===== src/rtl/perm_inverter.sv =====
// Serial inverse of a packed permutation word, with a duplicate-value check.
// It takes one word, scans one element per clock for N_ELEM clocks, then holds the result until the consumer takes it.
module perm_inverter #(
   parameter int unsigned ELEM_W = 4,
   parameter int unsigned N_ELEM = 16
) (
   input  logic                       clk,
   input  logic                       rst,
   input  logic                       in_valid,
   output logic                       in_ready,
   input  logic [N_ELEM*ELEM_W-1:0]   in_perm,
   output logic                       out_valid,
   input  logic                       out_ready,
   output logic [N_ELEM*ELEM_W-1:0]   out_inv,
   output logic                       out_ok,
   output logic [ELEM_W-1:0]          out_dup_idx
);

   localparam int unsigned WORD_W = N_ELEM * ELEM_W;

   typedef enum logic [1:0] {
      IDLE = 2'd0,
      SCAN = 2'd1,
      DONE = 2'd2
   } state_t;

   state_t              r_state;
   state_t              w_state_nxt;

   logic [WORD_W-1:0]   r_word;
   logic [WORD_W-1:0]   r_inv;
   logic [N_ELEM-1:0]   r_seen;
   logic [ELEM_W-1:0]   r_idx;
   logic [ELEM_W-1:0]   r_dup_idx;
   logic                r_dup;
   logic                r_ok;
   logic                r_in_ready;
   logic                r_out_valid;

   logic                w_accept;
   logic                w_last;
   logic [ELEM_W-1:0]   w_v;
   logic                w_hit;

   // Current element value and whether it has already been seen
   assign w_v      = r_word[r_idx*ELEM_W +: ELEM_W];
   assign w_hit    = r_seen[w_v];
   assign w_last   = (r_idx == ELEM_W'(N_ELEM - 1));
   assign w_accept = (r_state == IDLE) && in_valid;

   // Next-state logic
   always_comb begin
      w_state_nxt = r_state;
      case (r_state)
         IDLE:    if (in_valid)  w_state_nxt = SCAN;
         SCAN:    if (w_last)    w_state_nxt = DONE;
         DONE:    if (out_ready) w_state_nxt = IDLE;
         default:                w_state_nxt = IDLE;
      endcase
   end

   // State register and handshake flags; the flags are decoded from the next state so they stay registered
   always_ff @(posedge clk) begin
      if (rst) begin
         r_state     <= IDLE;
         r_in_ready  <= 1'b1;
         r_out_valid <= 1'b0;
      end else begin
         r_state     <= w_state_nxt;
         r_in_ready  <= (w_state_nxt == IDLE);
         r_out_valid <= (w_state_nxt == DONE);
      end
   end

   // Datapath: latch the word, then scan it one element per clock
   always_ff @(posedge clk) begin
      if (rst) begin
         r_word    <= '0;
         r_inv     <= '0;
         r_seen    <= '0;
         r_idx     <= '0;
         r_dup_idx <= '0;
         r_dup     <= 1'b0;
         r_ok      <= 1'b0;
      end else begin
         case (r_state)
            IDLE: begin
               if (w_accept) begin
                  r_word    <= in_perm;
                  r_inv     <= '0;
                  r_seen    <= '0;
                  r_idx     <= '0;
                  r_dup_idx <= '0;
                  r_dup     <= 1'b0;
                  r_ok      <= 1'b0;
               end
            end
            SCAN: begin
               // Last writer wins when a value repeats
               r_inv[w_v*ELEM_W +: ELEM_W] <= r_idx;
               r_seen[w_v]                 <= 1'b1;
               if (w_hit && !r_dup) begin
                  r_dup     <= 1'b1;
                  r_dup_idx <= r_idx;
               end
               // The final element's duplicate status has to count toward out_ok
               if (w_last) begin
                  r_ok <= ~(r_dup | w_hit);
               end else begin
                  r_idx <= r_idx + ELEM_W'(1);
               end
            end
            default: begin
            end
         endcase
      end
   end

   assign in_ready    = r_in_ready;
   assign out_valid   = r_out_valid;
   assign out_inv     = r_inv;
   assign out_ok      = r_ok;
   assign out_dup_idx = r_dup_idx;

endmodule


===== config.mk =====
export PLATFORM = asap7
export DESIGN_NAME = perm_inverter
export DESIGN_NICKNAME = d
export VERILOG_FILES = /design/src/rtl/perm_inverter.sv
export SDC_FILE = /design/constraint.sdc
export NUM_CORES = 1
export LEC_CHECK = 0
export ABC_CLOCK_PERIOD_IN_PS = 640
export BUFFER_PORTS_ARGS = -buffer_cell BUFx2_ASAP7_75t_R
export CORE_UTILIZATION = 36
export CORNER = WC
export DETAILED_ROUTE_END_ITERATION = 12
export HOLD_SLACK_MARGIN = 3.0
export PLACE_DENSITY = 0.68
export SLEW_MARGIN = 20
export SYNTH_ARGS = -nofsm -noshare
export SYNTH_HDL_FRONTEND = slang
export SYNTH_SLANG_ARGS = --single-unit

===== constraint.sdc =====
# times in ps, capacitances in fF
create_clock -name clk -period 640 [get_ports clk]
set_input_delay 96 -clock clk [delete_from_list [all_inputs] [get_ports clk]]
set_output_delay 96 -clock clk [all_outputs]
set_load 2 [all_outputs]

==> run_results.csv, run 1 <==
group,metric,value,unit
drt,drt_pre_antenna_iters,4,
clocking,ctsHtreeMaxLevel,4,
status,status,"completed",
synth,async_reset_ff_frac,0,
synth,number_of_distinct_library_cell_variants_in_the_gate_level_netlist_after_synthesis,39,
critical_path,cpPeakStageDelay,97,ps
drt,drc_errors,0,
floorplan,initial_utilization,0.3659,
sta,period_needed,620.3,ps
pwr,total_power,0.5702,mW
grt,global_route.overflow_total,0,
pwr,ir_drop,1.977,mV
drt,totalWireLength,2.486,mm
drt,detailroute.via_count,8073,
sta,final_hold_viol_count,0,
synth,ys_ff_latch,157,
placement,dp_slack,19.58,ps
clocking,post_cts_resize_count,0,
synth,netlist_area,117.6,sq um
synth,syn_nets,1002,
sta,final-max-slew-violation-count,0,
synth,synth_top_area_frac,0.3893,
critical_path,path_max_fanout,24,
placement,routabilityCongestion,0.5626,
clocking,cts.reportedPaths.clkPinSlew,26,ps
critical_path,crit_top_cell,"AO31x2_ASAP7_75t_R",
floorplan,placementRows,66,
worst_hold_path,min-delay-path-class,"input port to flop",
synth,ys_seq_area_frac,0.3893,
clocking,cts.sinks,157,
floorplan,die_w,20.07,microns
synth,netlist_top_cells_area,"DFFHQNx1_ASAP7_75t_R, AND3x1_ASAP7_75t_R, OA211x2_ASAP7_75t_R",
sta,worst_clk_skew,8.648,ps
drt,ant_nets,0,
floorplan,die_area,402.9,sq um
cells_and_area,mostFrequentLayoutCells,"BUFx2_ASAP7_75t_R, DFFHQNx1_ASAP7_75t_R, AND3x1_ASAP7_75t_R, INVx1_ASAP7_75t_R",
cells_and_area,post_route_cells_drive_above_1_share,0.4560,
critical_path,crit_path_cell_trace,"BUFx6f, AND2x2, AO211x2, AO32x1, OAI22x1, BUFx3, AOI221x1, AO31x2, AO22x2, OAI21x1, AO31x2",
sta,fmax,1612,MHz
pwr,powerDensity,4369,nW/um^2
grt,grt_pass1_vias,7287,
cells_and_area,fillers,1561,
sta,finalSetupViolCount,0,
clocking,post-cts-setup-buffers,0,
grt,global_route.usage.total,0.07428,
synth,ys_dominant_reg_cell,"DFFHQNx1_ASAP7_75t_R",
synth,postSynthAreaPerCell,0.1259,sq um
critical_path,critical_path.slowest_cell,"DFFHQNx2_ASAP7_75t_R",
drt,drt-initial-drc-count,212,
critical_path,crit_family,"compound AO/OA/AOI/OAI gates",
clocking,hold_buffers,0,
drt,wire_per_inst,2.196,microns
sta,slew_headroom,0.4071,
clocking,cts_made_buffers,17,
cells_and_area,fin_nets,1055,
clocking,clk_buf_depth,2,
synth,synthCells,934,
grt,wire_length_of_the_first_global_routing_pass,3.821,mm
clocking,root_buffer,"BUFx4_ASAP7_75t_R",
grt,grt_start_max_net_pins,67,
sta,worst_pin_slew,189.7,ps
sta,fin_ws,19.69,ps
critical_path,critical_path.startpoint_type,"flop",
clocking,clk_latency,126,ps
synth,cell_taking_the_most_area_after_synthesis,"DFFHQNx1_ASAP7_75t_R",
critical_path,crit_type,"flop to flop",
placement,portBuffers,138,
cells_and_area,final_common_cell,"BUFx2_ASAP7_75t_R",
floorplan,fp.coreArea,321.4,sq um
critical_path,critical_path_arrival,724,ps
sta,final.period_utilization,0.9692,
critical_path,critical_path_required,744,ps
critical_path,end_kind,"flop",
critical_path,worst-path-buf-inv,2,
synth,ys.warnings.count,1,
cells_and_area,diodes,0,
pwr,power.static_leakage,1717,nW
clocking,clock_tree_from_tritoncts,"built",
placement,post-dp-hpwl,1.782,mm
drt,drt-vias-per-instance,7.132,
cells_and_area,final_core_util,0.4061,
floorplan,ios,139,
floorplan,chipHeight,20.07,microns
run,max_cap_violations,0,
cells_and_area,synthToLayoutAreaGrowth,10.99,%
==> flip-flops by register name, indices dropped and copies added, names as in the netlist <==
register     cells
out_inv         64
r_word          64
r_seen          16
out_dup_idx      4
r_idx            4
r_state          2
in_ready         1
out_ok           1
r_dup            1
==> synthesized netlist by cell type (8+ instances only) <==
cell type	number
DFFHQNx1_ASAP7_75t_R	157
AND3x1_ASAP7_75t_R	130
BUFx2_ASAP7_75t_R	120
INVx1_ASAP7_75t_R	92
NAND2x1_ASAP7_75t_R	86
OA211x2_ASAP7_75t_R	86
OA21x2_ASAP7_75t_R	85
NOR2x1_ASAP7_75t_R	32
AND2x2_ASAP7_75t_R	19
OR2x2_ASAP7_75t_R	19
AO21x1_ASAP7_75t_R	13
BUFx3_ASAP7_75t_R	12
NAND2x2_ASAP7_75t_R	9
AO31x2_ASAP7_75t_R	8
==> per-stage QoR <==
stage	cells	setup TNS (ps)	hold WS [ps]	cell area [sq um]
4_1_cts	1132	0	15.08	130.5
3_5_place_dp	1100	0	101.4	123.4
2_1_floorplan	934	0	96.98	117.6
5_1_grt	1132	-0.1121	10.56	130.5
6_report	1132	0	18.61	130.5
3_3_place_gp	1100	0	100.5	123.4
==> kinds of logic (layout without fill, tap and decap cells) <==
kind of cell	after synthesis	after routing	share of synthesized area
AO/OA/AOI/OAI	225	225	0.2306
buffers and inverters	236	302	0.1347
flip-flops	157	157	0.3893
AND/OR/NAND/NOR	316	316	0.2454
==> layer usage <==
metal	wire [microns]	global-route usage	vias to the layer above
M1	-	-	3195
M3	1143	0.1391	431
M2	1072	0.1816	4375
M5	68	0.01896	0
M7	0	0	-
M4	201	0.02357	72
M6	0	0	0
==> power by group <==
group | switching [mW] | internal [mW] | leakage [nW]
Sequential | 0.00627 | 0.241 | 416
Clock | 0.102 | 0.138 | 126
Combinational | 0.0439 | 0.0375 | 1170
Total | 0.152 | 0.416 | 1720
==> worst paths after layout <==
path         cells past startpoint  slack, ps                     endpoint                     start
max                             11         20  out_dup_idx[1]$_SDFFE_PP0P_     r_idx[0]$_SDFFE_PP0P_
min reg2reg                      3        101     out_inv[63]$_SDFFE_PP0P_  out_inv[63]$_SDFFE_PP0P_
min                              2         19      r_word[18]$_SDFFE_PP0P_               in_perm[18]
max reg2reg                     11         20  out_dup_idx[1]$_SDFFE_PP0P_     r_idx[0]$_SDFFE_PP0P_
==> final cells by class <==
type | instances | area (sq um) | area share
Clock buffer | 21 | 4.884 | 0.03743
Clock inverter | 11 | 2.202 | 0.01687
Inverter | 93 | 4.184 | 0.03206
Multi-Input combinational cell | 541 | 55.97 | 0.4289
Sequential cell | 157 | 45.81 | 0.3510
Tap cell | 132 | 3.849 | 0.02949
Timing Repair Buffer | 177 | 13.60 | 0.1042
Power figures use the tool's default switching activity.
==> inputs of run 2 (changes only) <==
--- a/config.mk
+++ b/config.mk
@@ -6,7 +6,8 @@
 export NUM_CORES = 1
 export LEC_CHECK = 0
 export ABC_CLOCK_PERIOD_IN_PS = 640
-export BUFFER_PORTS_ARGS = -buffer_cell BUFx2_ASAP7_75t_R
+export BUFFER_PORTS_ARGS = -buffer_cell BUFx4_ASAP7_75t_R
+export CORE_ASPECT_RATIO = 0.6
 export CORE_UTILIZATION = 36
 export CORNER = WC
 export DETAILED_ROUTE_END_ITERATION = 12
==> constraint.sdc (replaced) <==
# times in ps, capacitances in fF
create_clock -name clk -period 640 [get_ports clk]
set_input_delay 128 -clock clk [delete_from_list [all_inputs] [get_ports clk]]
set_output_delay 128 -clock clk [all_outputs]
set_load 2 [all_outputs]
==> run_results.csv, run 2 (synthesized netlist as in run 1, its figures left out) <==
group,metric,value,unit
status,status,"completed",
placement,place_inst,1070,
run,max_cap_violations,0,
placement,dpl-instance-area,126.6,sq um
clocking,clock_tree_from_tritoncts,"built",
floorplan,initial_utilization,0.3669,
critical_path,end_kind,"flop",
floorplan,die_area,405.3,sq um
critical_path,crit_type,"flop to flop",
floorplan,die_w,25.33,microns
sta,final-max-slew-violation-count,0,
sta,final.period_utilization,0.9749,
critical_path,path_max_fanout,19,
cells_and_area,design_area,135.7,sq um
floorplan,ios,139,
grt,grt_pass1_vias,7309,
placement,routabilityCongestion,0.5512,
cells_and_area,mostFrequentLayoutCells,"DFFHQNx1_ASAP7_75t_R, BUFx4_ASAP7_75t_R, AND3x1_ASAP7_75t_R, INVx1_ASAP7_75t_R",
sta,worst_clk_skew,10.70,ps
cells_and_area,fillers,1539,
sta,slew_headroom,0.4120,
clocking,ctsHtreeMaxLevel,4,
sta,setup_total_negative_slack,0,ps
cells_and_area,final_core_util,0.4233,
grt,grt_start_max_net_pins,58,
drt,drt-initial-drc-count,189,
cells_and_area,fin_nets,1055,
clocking,root_buffer,"BUFx8_ASAP7_75t_R",
sta,setup_repair_after_global_routing_missed_its_margin,"no",
placement,post-dp-hpwl,1.967,mm
cells_and_area,final_common_cell,"DFFHQNx1_ASAP7_75t_R",
grt,wire_length_of_the_first_global_routing_pass,4.107,mm
clocking,cts.sinks,157,
sta,worst_pin_slew,188.2,ps
drt,wire_per_inst,2.478,microns
cells_and_area,post_route_cells_drive_above_1_share,0.4560,
pwr,ir_drop,2.066,mV
floorplan,placementRows,51,
grt,global_route.usage.total,0.08111,
drt,routed-wl-m4,269,microns
sta,finalSetupViolCount,0,
floorplan,chipHeight,16.00,microns
cells_and_area,diodes,0,
drt,ant_nets,0,
drt,detailroute.via_count,8287,
clocking,cts_made_buffers,17,
clocking,clk_latency,116,ps
pwr,power.static_leakage,1971,nW
drt,totalWireLength,2.731,mm
critical_path,critical_path_required,730,ps
floorplan,fp.coreArea,320.5,sq um
sta,fin_ws,16.07,ps
pwr,powerDensity,4926,nW/um^2
sta,final_hold_viol_count,0,
critical_path,critical_path_arrival,714,ps
drt,drt_pre_antenna_iters,4,
drt,drc_errors,0,
clocking,hold_buffers,0,
cells_and_area,instances_no_fill,1102,
clocking,post-cts-setup-buffers,0,
clocking,cts.reportedPaths.clkPinSlew,19,ps
worst_hold_path,min-delay-path-class,"input port to flop",
grt,global_route.overflow_total,0,
sta,fmax,1603,MHz
critical_path,critical_path.startpoint_type,"flop",
placement,dp_slack,10.27,ps
clocking,clk_buf_depth,2,
drt,wl_m2,1.279,mm
placement,portBuffers,138,
sta,period_needed,623.9,ps
cells_and_area,synthToLayoutAreaGrowth,15.36,%
drt,drt-vias-per-instance,7.520,
drt,m3_wirelength,1.092,mm
==> run 2: changes by cell type in the layout (fill, tap and decap cells not counted), moves of 2 or more <==
cell	change
CKINVDCx5p33_ASAP7_75t_R	-2
BUFx16f_ASAP7_75t_R	+16
BUFx5_ASAP7_75t_R	+2
BUFx2_ASAP7_75t_R	-141
INVx3_ASAP7_75t_R	+3
BUFx10_ASAP7_75t_R	-15
BUFx24_ASAP7_75t_R	+3
INVx5_ASAP7_75t_R	-4
CKINVDCx8_ASAP7_75t_R	-3
BUFx4f_ASAP7_75t_R	+2
BUFx4_ASAP7_75t_R	+137
==> run 2: path summary, 6_finish.rpt <==
kind,startpoint,end,cells past startpoint,slack (ps)
max reg2reg,r_idx[0]$_SDFFE_PP0P_,out_dup_idx[2]$_SDFFE_PP0P_,11,16
min,in_perm[58],r_word[58]$_SDFFE_PP0P_,2,74
min reg2reg,r_dup$_SDFFE_PP0P_,r_dup$_SDFFE_PP0P_,2,99
max,r_idx[0]$_SDFFE_PP0P_,out_dup_idx[2]$_SDFFE_PP0P_,11,16
==> run 2: cell type report <==
cell class                 count  area, sq um  area share
clock buffer                  26        8.413     0.06202
multi-input combinational    541        55.97      0.4126
inverter                      93        4.155     0.03063
sequential                   157        45.81      0.3377
clock inverter                 6       0.5249    0.003869
timing repair buffer         177        17.80      0.1312
tap                          102        2.974     0.02193
==> run 2: critical path, stage by stage, from the launching register on <==
cell,delay (ps)
DFFHQNx2_ASAP7_75t_R,111
BUFx6f_ASAP7_75t_R,50
AND2x2_ASAP7_75t_R,37
AO211x2_ASAP7_75t_R,36
AO32x1_ASAP7_75t_R,62
OAI22x1_ASAP7_75t_R,30
BUFx4f_ASAP7_75t_R,47
AOI221x1_ASAP7_75t_R,35
AO31x2_ASAP7_75t_R,40
AO22x2_ASAP7_75t_R,50
OAI21x1_ASAP7_75t_R,53
AO31x2_ASAP7_75t_R,44
==> run 2: timing repair <==
item                                    CTS  global route
resized for setup                         0             4
hold endpoints to repair                  0             0
endpoints found under the setup margin    0             9
==> run 2: power breakdown <==
part	switching, mW	internal, mW	leakage, nW	total (mW)
registers	0.00630	0.242	416	0.248
clock network	0.104	0.228	194	0.333
logic	0.0446	0.0412	1360	0.0872
==> run 2: per-layer routing <==
layer	vias up	global-route usage	part of all wire
M1	3195	-	-
M2	4506	0.2216	0.47
M3	483	0.1264	0.40
M4	101	0.03130	0.098
M5	2	0.02173	0.033
M6	0	0	0
M7	-	0	0
==> run 2: metrics by stage <==
stage          hold slack [ps]  power, mW
3_3_place_gp             99.43     0.3412
2_1_floorplan            96.98     0.3337
5_1_grt                  69.00     0.6820
6_report                 73.80     0.6682
3_5_place_dp             99.52     0.3416
4_1_cts                  68.46     0.6699
==> inputs of run 3 (changes only) <==
--- a/config.mk
+++ b/config.mk
@@ -8,11 +8,12 @@
 export ABC_CLOCK_PERIOD_IN_PS = 640
 export BUFFER_PORTS_ARGS = -buffer_cell BUFx4_ASAP7_75t_R
 export CORE_ASPECT_RATIO = 0.6
-export CORE_UTILIZATION = 36
+export CORE_MARGIN = 1
+export CORE_UTILIZATION = 40
 export CORNER = WC
 export DETAILED_ROUTE_END_ITERATION = 12
 export HOLD_SLACK_MARGIN = 3.0
-export PLACE_DENSITY = 0.68
+export PLACE_DENSITY = 0.73
 export SLEW_MARGIN = 20
 export SYNTH_ARGS = -nofsm -noshare
 export SYNTH_HDL_FRONTEND = slang
==> run_results.csv, run 3 (synthesized netlist as in run 1, its figures left out) <==
group,metric,value,unit
drt,detailroute.via_count,8273,
clocking,clock_tree_from_tritoncts,"built",
grt,wire_length_of_the_first_global_routing_pass,4.056,mm
cells_and_area,mostFrequentLayoutCells,"DFFHQNx1_ASAP7_75t_R, BUFx4_ASAP7_75t_R, AND3x1_ASAP7_75t_R, INVx1_ASAP7_75t_R",
cells_and_area,synthToLayoutAreaGrowth,15.29,%
clocking,cts.sinks,157,
placement,post-dp-hpwl,1.958,mm
sta,period_needed,621.0,ps
cells_and_area,final_common_cell,"DFFHQNx1_ASAP7_75t_R",
sta,final-max-slew-violation-count,0,
sta,slew_headroom,0.4164,
clocking,clk_buf_depth,2,
clocking,cts_made_buffers,17,
drt,drt-vias-per-instance,7.494,
drt,drt_pre_antenna_iters,4,
critical_path,critical_path_arrival,712,ps
pwr,power.static_leakage,1966,nW
sta,worst_pin_slew,186.8,ps
drt,routed-wl-m4,290,microns
critical_path,path_max_fanout,14,
sta,setup_total_negative_slack,0,ps
placement,place_inst,1068,
drt,m3_wirelength,1.090,mm
critical_path,end_kind,"flop",
status,status,"completed",
pwr,powerDensity,4801,nW/um^2
cells_and_area,multi_input_area,55.97,sq um
placement,routabilityCongestion,0.5883,
critical_path,critical_path.startpoint_type,"flop",
floorplan,ios,139,
clocking,ctsHtreeMaxLevel,4,
sta,final.hold.worst_slack,41.87,ps
floorplan,initial_utilization,0.4108,
drt,drt-initial-drc-count,266,
drt,ant_nets,0,
floorplan,die_area,368.8,sq um
sta,setup_repair_after_global_routing_missed_its_margin,"no",
sta,fmax,1610,MHz
sta,finalSetupViolCount,0,
floorplan,fp.coreArea,286.2,sq um
cells_and_area,sequential_cell_area,45.81,sq um
sta,final_hold_viol_count,0,
cells_and_area,diodes,0,
critical_path,crit_type,"flop to flop",
grt,grt_start_max_net_pins,67,
placement,portBuffers,138,
grt,global_route.usage.total,0.08885,
drt,wire_per_inst,2.450,microns
sta,worst_clk_skew,13.24,ps
clocking,root_buffer,"BUFx8_ASAP7_75t_R",
floorplan,chipHeight,15.28,microns
drt,totalWireLength,2.705,mm
clocking,hold_buffers,0,
cells_and_area,fillers,1419,
placement,dpl-instance-area,126.5,sq um
grt,global_route.overflow_total,0,
sta,final.period_utilization,0.9703,
cells_and_area,design_area,135.6,sq um
cells_and_area,instances_no_fill,1104,
cells_and_area,post_route_cells_drive_above_1_share,0.4613,
pwr,total_power,0.6508,mW
critical_path,critical_path_required,731,ps
critical_path,reg2reg_slack,19,ps
floorplan,die_w,24.13,microns
clocking,clk_latency,118,ps
worst_hold_path,min-delay-path-class,"input port to flop",
grt,grt_pass1_vias,7250,
clocking,cts.reportedPaths.clkPinSlew,19,ps
drt,drc_errors,0,
run,max_cap_violations,0,
floorplan,placementRows,48,
cells_and_area,fin_nets,1063,
pwr,ir_drop,2.664,mV
drt,wl_m2,1.244,mm
run 3: worst paths after layout:
kind                            depth (start not counted)             startpoint                           to
worst min-delay path                                    2                    rst        r_idx[2]$_SDFFE_PP0P_
worst max register to register                         11  r_idx[0]$_SDFFE_PP0P_  out_dup_idx[0]$_SDFFE_PP0P_
worst max-delay path                                   11  r_idx[0]$_SDFFE_PP0P_  out_dup_idx[0]$_SDFFE_PP0P_
worst min register to register                          2     r_dup$_SDFFE_PP0P_           r_dup$_SDFFE_PP0P_
run 3: worst max-delay path, cell delays in order (launching register included):
cell and delay (ps):
DFFHQNx2_ASAP7_75t_R 120, BUFx6f_ASAP7_75t_R 48, AND2x2_ASAP7_75t_R 34, AO211x2_ASAP7_75t_R 34, AO32x1_ASAP7_75t_R 59, BUFx2_ASAP7_75t_R 46
OA221x2_ASAP7_75t_R 53, AOI221x1_ASAP7_75t_R 26, AO31x2_ASAP7_75t_R 44, AO22x2_ASAP7_75t_R 47, OA211x2_ASAP7_75t_R 48, AO31x2_ASAP7_75t_R 35
run 3: area by class of cell:
type                    count  share of cell area
multi-input cells         541              0.4129
flip-flops and latches    157              0.3379
repair buffers            185              0.1357
clock buffers              28             0.05980
inverters                  93             0.03087
well taps                  96             0.02065
clock inverters             4            0.002151
run 3: layer usage:
layer  part of all wire  GRT usage  vias up
M2                 0.46     0.2386     4390
M5                0.029    0.02179        0
M1                    -          -     3211
M4                 0.11    0.03690      100
M7                    0          0        -
M6                    0          0        0
M3                 0.40     0.1408      572
run 3: per-stage QoR:
stage | util | setup slack, ps
after global placement | 0.4419 | 19.19
after floorplan | - | 53.02
after CTS | 0.4713 | 8.666
after global routing | 0.4736 | 1.937
after detailed placement | 0.4419 | 9.150
final | 0.4736 | 19.00
run 3: report_power, final:
group / leakage, nW / internal (mW) / total, mW / switching (mW)
Combinational: 1370 / 0.0415 / 0.0874 / 0.0445
Sequential: 416 / 0.242 / 0.249 / 0.00675
Clock: 180 / 0.214 / 0.315 / 0.100
run 3: repair_timing:
item / CTS / global route
setup buffers: 0 / 2
endpoints found under the setup margin: 0 / 56
resized for setup: 0 / 6
